==> src/rtl/shade_combine_pkg.sv <==
// Shared RayCore types for the shading stage: fragment/result structs, FSM state enum
// and the N.L clamp helper.
package shade_combine_pkg;

  typedef logic signed [15:0] fixed16_t;

  typedef struct packed {
    fixed16_t x;
    fixed16_t y;
    fixed16_t z;
  } FixedNorm3;

  typedef struct packed {
    logic [7:0] r;
    logic [7:0] g;
    logic [7:0] b;
  } Color3;

  typedef enum logic [1:0] {
    ST_None       = 2'd0,
    ST_Diffuse    = 2'd1,
    ST_Reflective = 2'd2
  } surface_e;

  typedef enum logic [1:0] {
    SHC_Init    = 2'd0,
    SHC_Diffuse = 2'd1,
    SHC_Blend   = 2'd2,
    SHC_Done    = 2'd3
  } ShadeState;

  typedef struct packed {
    Color3       Color;
    Color3       LastColor;
    FixedNorm3   Normal;
    surface_e    SurfaceType;
    logic [2:0]  BounceLevel;
    logic        bShadow;
    logic [11:0] x;
    logic [11:0] y;
    FixedNorm3   HitPos;
    FixedNorm3   ViewDir;
    logic [15:0] PI;
  } ShadowOutputData;

  typedef struct packed {
    FixedNorm3 LightDir;
    Color3     ClearColor;
  } RenderState;

  typedef struct packed {
    logic [11:0] x;
    logic [11:0] y;
    Color3       Color;
    logic        bReflect;
    logic [2:0]  BounceLevel;
    FixedNorm3   HitPos;
    FixedNorm3   ViewDir;
    FixedNorm3   Normal;
    logic [15:0] PI;
  } ShadeOutputData;

  // Clamp a 2.14 dot product to the unit range [0, 1.0 = 16'h4000].
  function automatic logic [14:0] clamp_unit(input logic signed [33:0] v);
    if (v < 34'sd0) return 15'd0;
    if (v > 34'sd16384) return 15'd16384;
    return v[14:0];
  endfunction

endpackage

==> src/rtl/shade_combine_if.sv <==
// Fragment-in / shaded-result-out bus of the shading stage.
interface shade_combine_if;
  import shade_combine_pkg::*;

  logic            add_input;
  ShadowOutputData input_data;
  RenderState      rs;
  logic            output_fifo_full;
  logic            fifo_full;
  logic            valid;
  ShadeOutputData  out;

  modport master (
    output add_input, input_data, rs, output_fifo_full,
    input  fifo_full, valid, out
  );

  modport slave (
    input  add_input, input_data, rs, output_fifo_full,
    output fifo_full, valid, out
  );
endinterface

==> src/rtl/shade_combine_color_mul.sv <==
// Per-channel intensity scale; SHADE_BOUNCE_BLEND_EN adds averaging with the previous
// bounce colour when i_blend is set.
module shade_color_mul (
  input  logic [7:0] i_color,
  input  logic [8:0] i_intensity,
  input  logic [7:0] i_last,
  input  logic       i_blend,
  output logic [7:0] o_color
);
  logic [16:0] w_scaled;
  logic [7:0]  w_shaded;

  assign w_scaled = 17'(i_color) * 17'(i_intensity);
  assign w_shaded = 8'(w_scaled >> 8);

`ifdef SHADE_BOUNCE_BLEND_EN
  logic [8:0] w_sum;
  assign w_sum   = 9'(i_last) + 9'(w_shaded);
  assign o_color = i_blend ? 8'(w_sum >> 1) : w_shaded;
`else
  logic w_unused_blend;
  assign w_unused_blend = ^{i_last, i_blend};
  assign o_color        = w_shaded;
`endif
endmodule

==> src/rtl/shade_combine.sv <==
// Shading stage: single-entry input buffer, N.L diffuse + ambient, reflect decision.
// Optional bounce colour blend via SHADE_BOUNCE_BLEND_EN (see shade_color_mul).
module shade_combine
  import shade_combine_pkg::*;
#(
  parameter logic [7:0]  AMBIENT    = 8'd32,
  parameter int unsigned MAX_BOUNCE = 2
) (
  input  logic           clk,
  input  logic           resetn,
  shade_combine_if.slave bus
);
  ShadeState       r_state;
  ShadowOutputData r_buf;
  logic            r_fifo_full;
  ShadowOutputData r_work;
  logic [14:0]     r_ndotl;
  ShadeOutputData  r_res;
  ShadeOutputData  r_out;
  logic            r_valid;

  logic signed [33:0] w_nx, w_ny, w_nz, w_lx, w_ly, w_lz, w_dot;
  logic [14:0]        w_ndotl;
  logic [8:0]         w_span, w_lit, w_intensity;
  logic [22:0]        w_prod;
  logic [7:0]         w_sh_r, w_sh_g, w_sh_b;
  logic               w_blend, w_reflect;
  ShadeOutputData     w_result, w_clear_res;

  assign bus.fifo_full = r_fifo_full;
  assign bus.valid     = r_valid;
  assign bus.out       = r_out;

  assign w_nx    = 34'(r_work.Normal.x);
  assign w_ny    = 34'(r_work.Normal.y);
  assign w_nz    = 34'(r_work.Normal.z);
  assign w_lx    = 34'(bus.rs.LightDir.x);
  assign w_ly    = 34'(bus.rs.LightDir.y);
  assign w_lz    = 34'(bus.rs.LightDir.z);
  assign w_dot   = (w_nx * w_lx + w_ny * w_ly + w_nz * w_lz) >>> 14;
  assign w_ndotl = clamp_unit(w_dot);

  // Direct light fills the headroom above ambient so full exposure reaches exactly 256.
  assign w_span      = 9'd256 - {1'b0, AMBIENT};
  assign w_prod      = 23'(r_ndotl) * 23'(w_span);
  assign w_lit       = 9'(w_prod >> 14);
  assign w_intensity = {1'b0, AMBIENT} + (r_work.bShadow ? 9'd0 : w_lit);
  assign w_blend     = (r_work.BounceLevel != 3'd0);

  shade_color_mul u_mul_r (.i_color(r_work.Color.r), .i_intensity(w_intensity),
                           .i_last(r_work.LastColor.r), .i_blend(w_blend), .o_color(w_sh_r));
  shade_color_mul u_mul_g (.i_color(r_work.Color.g), .i_intensity(w_intensity),
                           .i_last(r_work.LastColor.g), .i_blend(w_blend), .o_color(w_sh_g));
  shade_color_mul u_mul_b (.i_color(r_work.Color.b), .i_intensity(w_intensity),
                           .i_last(r_work.LastColor.b), .i_blend(w_blend), .o_color(w_sh_b));

  assign w_reflect = (r_work.SurfaceType == ST_Reflective) &&
                     ({29'd0, r_work.BounceLevel} < MAX_BOUNCE);

  always_comb begin
    w_result             = '0;
    w_result.x           = r_work.x;
    w_result.y           = r_work.y;
    w_result.Color       = '{r: w_sh_r, g: w_sh_g, b: w_sh_b};
    w_result.bReflect    = w_reflect;
    w_result.BounceLevel = w_reflect ? r_work.BounceLevel + 3'd1 : r_work.BounceLevel;
    w_result.HitPos      = r_work.HitPos;
    w_result.ViewDir     = r_work.ViewDir;
    w_result.Normal      = r_work.Normal;
    w_result.PI          = r_work.PI;
  end

  always_comb begin
    w_clear_res             = '0;
    w_clear_res.x           = r_buf.x;
    w_clear_res.y           = r_buf.y;
    w_clear_res.Color       = bus.rs.ClearColor;
    w_clear_res.bReflect    = 1'b0;
    w_clear_res.BounceLevel = r_buf.BounceLevel;
    w_clear_res.HitPos      = r_buf.HitPos;
    w_clear_res.ViewDir     = r_buf.ViewDir;
    w_clear_res.Normal      = r_buf.Normal;
    w_clear_res.PI          = r_buf.PI;
  end

  always_ff @(posedge clk or negedge resetn) begin
    if (!resetn) begin
      r_state     <= SHC_Init;
      r_buf       <= '0;
      r_fifo_full <= 1'b0;
      r_work      <= '0;
      r_ndotl     <= '0;
      r_res       <= '0;
      r_out       <= '0;
      r_valid     <= 1'b0;
    end else begin
      r_valid <= 1'b0;
      // Capture needs an empty buffer and the Init drain needs a full one, so the two
      // fifo_full updates never collide; an add_input on the drain edge is dropped.
      if (bus.add_input && !r_fifo_full) begin
        r_buf       <= bus.input_data;
        r_fifo_full <= 1'b1;
      end
      case (r_state)
        SHC_Init: begin
          if (r_fifo_full) begin
            r_fifo_full <= 1'b0;
            r_work      <= r_buf;
            if (r_buf.SurfaceType == ST_None) begin
              r_res   <= w_clear_res;
              r_state <= SHC_Done;
            end else begin
              r_state <= SHC_Diffuse;
            end
          end
        end
        SHC_Diffuse: begin
          r_ndotl <= w_ndotl;
          r_state <= SHC_Blend;
        end
        SHC_Blend: begin
          r_res   <= w_result;
          r_state <= SHC_Done;
        end
        SHC_Done: begin
          if (!bus.output_fifo_full) begin
            r_out   <= r_res;
            r_valid <= 1'b1;
            r_state <= SHC_Init;
          end
        end
        default: r_state <= SHC_Init;
      endcase
    end
  end
endmodule

==> src/flat_wrapper.sv <==
// flat-port wrapper written by rule: the top's interface ports become plain ports
module shade_combine_flat import shade_combine_pkg::*;
#(
  parameter logic [7:0]  AMBIENT    = 8'd32,
  parameter int unsigned MAX_BOUNCE = 2
)
  (clk, resetn, bus_add_input, bus_input_data, bus_rs, bus_output_fifo_full, bus_fifo_full, bus_valid, bus_out);
  shade_combine_if bus_i ();
  input  logic clk;
  input  logic resetn;
  input wire logic [$bits(bus_i.add_input)-1:0] bus_add_input;
  input wire logic [$bits(bus_i.input_data)-1:0] bus_input_data;
  input wire logic [$bits(bus_i.rs)-1:0] bus_rs;
  input wire logic [$bits(bus_i.output_fifo_full)-1:0] bus_output_fifo_full;
  output wire logic [$bits(bus_i.fifo_full)-1:0] bus_fifo_full;
  output wire logic [$bits(bus_i.valid)-1:0] bus_valid;
  output wire logic [$bits(bus_i.out)-1:0] bus_out;
  assign bus_i.add_input = bus_add_input;
  assign bus_i.input_data = bus_input_data;
  assign bus_i.rs = bus_rs;
  assign bus_i.output_fifo_full = bus_output_fifo_full;
  assign bus_fifo_full = bus_i.fifo_full;
  assign bus_valid = bus_i.valid;
  assign bus_out = bus_i.out;
  shade_combine #(.AMBIENT(AMBIENT), .MAX_BOUNCE(MAX_BOUNCE)) u_core (.clk(clk), .resetn(resetn), .bus(bus_i));
endmodule
==> config.mk <==
export PLATFORM = asap7
export DESIGN_NAME = shade_combine_flat
export DESIGN_NICKNAME = d
export VERILOG_FILES = /design/src/rtl/shade_combine_pkg.sv /design/src/rtl/shade_combine_if.sv /design/src/rtl/shade_combine_color_mul.sv /design/src/rtl/shade_combine.sv /design/src/flat_wrapper.sv
export SDC_FILE = /design/constraint.sdc
export NUM_CORES = 2
export LEC_CHECK = 0
export ABC_AREA = 1
export BUFFER_PORTS_ARGS = -buffer_cell BUFx2_ASAP7_75t_R
export CAP_MARGIN = 10
export CORE_UTILIZATION = 57
export CORNER = BC
export CTS_BUF_LIST = BUFx8_ASAP7_75t_R
export DETAILED_ROUTE_END_ITERATION = 16
export PLACE_DENSITY = 0.87
export SLEW_MARGIN = 20
export SYNTH_ARGS = -nofsm -noshare
export SYNTH_HDL_FRONTEND = slang
export SYNTH_HIERARCHICAL = 1
export SYNTH_MINIMUM_KEEP_SIZE = 0
export SYNTH_SLANG_ARGS = --single-unit
==> constraint.sdc <==
# times in ps, capacitances in fF
create_clock -name clk -period 890 [get_ports clk]
set_input_delay 89 -clock clk [delete_from_list [all_inputs] [get_ports clk]]
set_output_delay 89 -clock clk [all_outputs]
set_load 1 [all_outputs]
* Word-level counts from Yosys, hierarchy flattened
Cells that the tools add are included.
Widths: inputs -> output; s select.
** Word-level totals
- Register bits after elaboration :: 871
- Word-level logic and storage cells :: 127
- Input bits :: 314
** Operators by class
- Mux-type cells :: 21
- Eq/ne operators :: 7
- Multiply operators :: 7
- Magnitude comparators :: 3
- Bitwise logic cells :: 1
- Add/subtract/negate cells :: 4
- Reduce and logical (&&, ||, !) cells :: 10
** Operator list (number)
- $mux 212 :: 2
- $pmux 212 s2 :: 1
- $mul 16x16->32 :: 3
- $mux 15 :: 4
- $mul 8x9->16 :: 3
- $add 34x32->34 :: 1
- $add 34x34->34 :: 1
- $gt 20x16->1 const B :: 1
- $lt 20x1->1 const B :: 1
- $mul 15x3->18 const B :: 1
- $add 6x9->9 const A :: 1
- $mux 9 :: 1
- $mux 1 :: 8
- $pmux 2 s4 :: 1
- $eq 2x2->1 const B :: 3
- $mux 2 :: 3
- $reduce_and 2->1 :: 3
- $logic_not 2->1 :: 2
- $ne 2x1->1 const B :: 2
- $add 3x1->3 const B :: 1
- $lt 3x2->1 const B :: 1
- $mux 3 :: 1
- $reduce_and 3->1 :: 1
- $eq 2x1->1 const B :: 1
- other kinds (5) :: 6

* Longest topological paths before layout
- Depth in word-level cells :: 8
- Depth in mapped cells :: 40
- Depth with buffers taken out :: 39

* By module
Netlist, hierarchy kept.
** By module, submodules not included
- shade_combine :: seq. area each 348.375 µm², instances 1, area an instance 1018.850 µm², cells an instance 7908
- shade_color_mul (u_core.u_mul_g ...) :: seq. area each 0.000 µm², instances 2, area an instance 31.070 µm², cells an instance 289
- shade_color_mul (u_core.u_mul_b) :: seq. area each 0.000 µm², instances 1, area an instance 31.143 µm², cells an instance 289

* Worst setup path after synthesis
Ideal clock, no wire load.
- Path kind :: input-to-reg
- From :: input port bus_rs[40]
- To :: register u_core.r_ndotl[10]
- Setup time :: 15.1 ps
- Stages on the path :: 35
- Buffers on the path :: 2
- Slack :: -12.9 ps
- Arrival time :: 887.8 ps
- Required time :: 874.9 ps
- Cell sequence :: BUFx2 -> INVx1 -> NOR2x1 -> INVx1 -> FAx1 -> FAx1 -> INVx1 -> FAx1 -> INVx1 -> FAx1 -> INVx1 -> FAx1 -> INVx1 -> FAx1 -> INVx1 -> FAx1 -> INVx1 -> FAx1 -> INVx1 -> FAx1 -> XOR2x2 -> AND2x2 -> INVx1 -> AO21x1 -> INVx1 -> OAI21x1 -> AOI21x1 -> NOR2x1 -> OA21x2 -> XOR2x2 -> NAND2x2 -> NOR2x2 -> NAND2x2 -> BUFx6f -> OAI21x1
** On the way
- Longest elaborated chain between the ends :: 8
** RTL lines
- start, declared :: RTL line flat_wrapper.sv:13 : input wire logic [$bits(bus_i.rs)-1:0] bus_rs;
- $mul 16x16->32 * :: RTL line shade_combine.sv:40 : assign w_dot = (w_nx * w_lx + w_ny * w_ly + w_nz * w_lz) >>> 14;
- $add 34x34->34 * :: RTL line shade_combine.sv:40
- $add 34x32->34 * :: RTL line shade_combine.sv:40
- $gt 20x16->1 :: RTL line shade_combine_pkg.sv:66 : if (v > 34'sd16384) return 15'd16384;
- $mux 1 (2 in a row) :: RTL line shade_combine_pkg.sv:66
- $mux 15 :: RTL line shade_combine_pkg.sv:67 : return v[14:0];
- $mux 15 * :: RTL line shade_combine_pkg.sv:66
- end signal, assigned :: RTL line shade_combine.sv:118 : r_ndotl <= w_ndotl;
- end, declared :: RTL line shade_combine.sv:17 : logic [14:0] r_ndotl;
Every way passes the cells marked *; elsewhere a longest branch is shown, timed or not. The select of a mux whose other input is x is not followed.
A chain may end at the register's enable or synchronous reset.

* Worst setup path in the final report
- From :: register u_core/r_work[157] (netlist bit)
- To :: register u_core.r_ndotl[6]
** On the way
- Longest elaborated chain between the ends :: 7
** RTL lines
- start, declared :: RTL line shade_combine.sv:16 : ShadowOutputData r_work;
- start signal, assigned :: RTL line shade_combine.sv:108 : r_work <= r_buf;
- $mul 16x16->32 * :: RTL line shade_combine.sv:40
- $add 34x32->34 * :: RTL line shade_combine.sv:40
- $gt 20x16->1 :: RTL line shade_combine_pkg.sv:66
- $mux 1 (2 in a row) :: RTL line shade_combine_pkg.sv:66
- $mux 15 :: RTL line shade_combine_pkg.sv:67
- $mux 15 * :: RTL line shade_combine_pkg.sv:66
Marks and branches as above.

==> impl_metrics.yaml <==
synth:
  synthCells: 8600
  synth_area_per_cell_um2: 0.126
  yosysWarnings: 36
  syn-cell-area_mm2: 0.00108
clocking:
  clkLatencyLatePin_ps: 79
  cts-root-buf: "BUFx8"
  cts.sinks: 871
  cts.htree.levels: 3
  clk_pin_slew_ps: 12
  ctsLongestPathBuffers: 3
  numCtsBuffers: 94
  ctsHoldBuffers: 0
  cts_setup_buffers: 0
  cts_tree: "done"
  cts_resized: 0
critical_path:
  worstSetupPathType: "flip-flop to flip-flop"
  cp_max_fo: 14
  start_kind: "flip-flop"
  cpPeakStageDelay_ps: 54
  crit_arrival_ps: 923
  crit_required_ps: 948
  crit_path_end_kind: "flip-flop"
  cp-startpoint: "u_core/r_work[157]"
  r2r-start: "u_core/r_work[157]"
  timing.reg2reg.setup_slack_ps: 25
  critPathSlowestCell: "FAx1"
  reg2reg_to: "u_core/r_ndotl[6]"
  r2r_cells: 32
sta:
  setup_violations: 0
  timing_hold_violations_final: 0
  period_minus_slack_ps: 865
  worst_pin_slew_ps: 256
  max_slew_margin_pct: 20.0
  slew_violations: 0
  rsz0062_at_grt: "no"
  clock.fmax_ghz: 1.16
  finClkSkew_ps: 10.7
  fin_crit_sh_pct: 97.2
floorplan:
  die_w_um: 45.6
  initial_core_util_pct: 57.2
  core_mm2: 0.00189
  die_y_um: 45.6
  io-pin-count: 528
  rows: 161
  die_area_mm2: 0.00208
cells_and_area:
  num-fill-cells: 8346
  drive_gt1_share_pct: 19.6
  regArea_um2: 330
  antenna_cells: 0
  nets: 11091
  multi_input_comb_area_um2: 629
  design_area_mm2: 0.00118
  area_growth_pct: 9.07
run:
  cap_violations: 0
grt:
  grt_pass1_vias: 73069
  grt.total_usage_pct: 14.6
  grt_max_degree: 138
  overflow: 0
  grt_pass1_wl_um: 39300
detailed_routing:
  drc: 0
  num_vias: 75308
  dr_wl_m3_um: 13300
  drt_iter0_markers: 1838
  top_layer: "M6"
  wl_m4_um: 4310
  wl_per_cell_um: 2.44
  antenna_left: 0
  wl_m2_um: 6610
  vias_per_cell: 7.31
  firstDrtPassIters: 6
  wirelength_um: 25200
hold_path:
  hold_path.class: "input port to asynchronous set/reset pin"
placement:
  gp_congestion: 0.660
  port_buffers: 503
  dp.final_hpwl_um: 19700
  placed_area_mm2: 0.00116
run_status:
  status: "finished clean"
## sequential cells by signal (all words and copies together), names as in the netlist
signal	count
u_core/r_res	212
u_core/bus.valid	1
u_core/r_buf	214
u_core/bus.out	212
u_core/r_state	2
u_core/r_work	214
u_core/bus.fifo_full	1
u_core/r_ndotl	15
## metal layers
metal  global-route usage (%)  up-vias
M4                       5.51      720
M6                          0        0
M5                       3.49       10
M3                       31.6     7141
M1                          -    25157
M2                       30.8    42280
M7                          0        -
## cell type report
| cell class | count | share of cell area (%) |
|---|---|---|
| tie cells | 871 | 3.22 |
| well taps | 403 | 0.994 |
| inverters | 2021 | 7.54 |
| repair buffers | 731 | 5.09 |
| flip-flops and latches | 871 | 27.9 |
| clock buffers | 120 | 1.78 |
| clock inverters | 48 | 0.253 |
| multi-input cells | 5237 | 53.2 |
## layout by cell type (no fill, tap or decap), types with 186 or more instances in the layout
| master | instances |
|---|---|
| BUFx3 | 193 |
| FAx1 | 950 |
| INVx1 | 2027 |
| TIEHIx1 | 871 |
| NAND2x1 | 259 |
| AOI21x1 | 256 |
| AND2x2 | 318 |
| OA211x2 | 186 |
| NOR2x1 | 1349 |
| AO21x1 | 985 |
| OAI21x1 | 212 |
| XOR2x2 | 357 |
| BUFx2 | 502 |
| DFFASRHQNx1 | 871 |
## per-stage QoR
stage	hold WS, ps	setup WS (ps)	TNS [ps]	std cells	util, %
after floorplan	37.7	36.5	0	9470	-
after global placement	38.9	-9.83	-128	10118	61.0
after detailed placement	39.5	-25.1	-346	10121	61.0
after CTS	7.84	8.10	0	10289	62.3
after global routing	4.98	5.00	0	10302	62.4
final	12.3	25.2	0	10302	62.4
## critical path, delay by kind of cell (launching register included)
family | cells | cell delay [ps]
AND/OR/NAND/NOR | 6 | 81
buffers and inverters | 9 | 172
adder cells (fa/ha/maj) | 8 | 307
AO/OA/AOI/OAI | 5 | 92
flip-flops | 1 | 53
XOR/XNOR | 4 | 127
## worst max-delay path by stage
stage / to / slack [ps]
floorplan: u_core/r_ndotl[10] / 36
global placement: u_core/r_ndotl[8] / -10
detailed placement: u_core/r_ndotl[6] / -25
CTS: u_core/r_ndotl[6] / 8
global route: u_core/r_ndotl[6] / 5
finish: u_core/r_ndotl[6] / 25
Power is left out: the tool's default activity adds up to more than one toggle a clock period on the data nets, which glitch-free logic cannot reach.
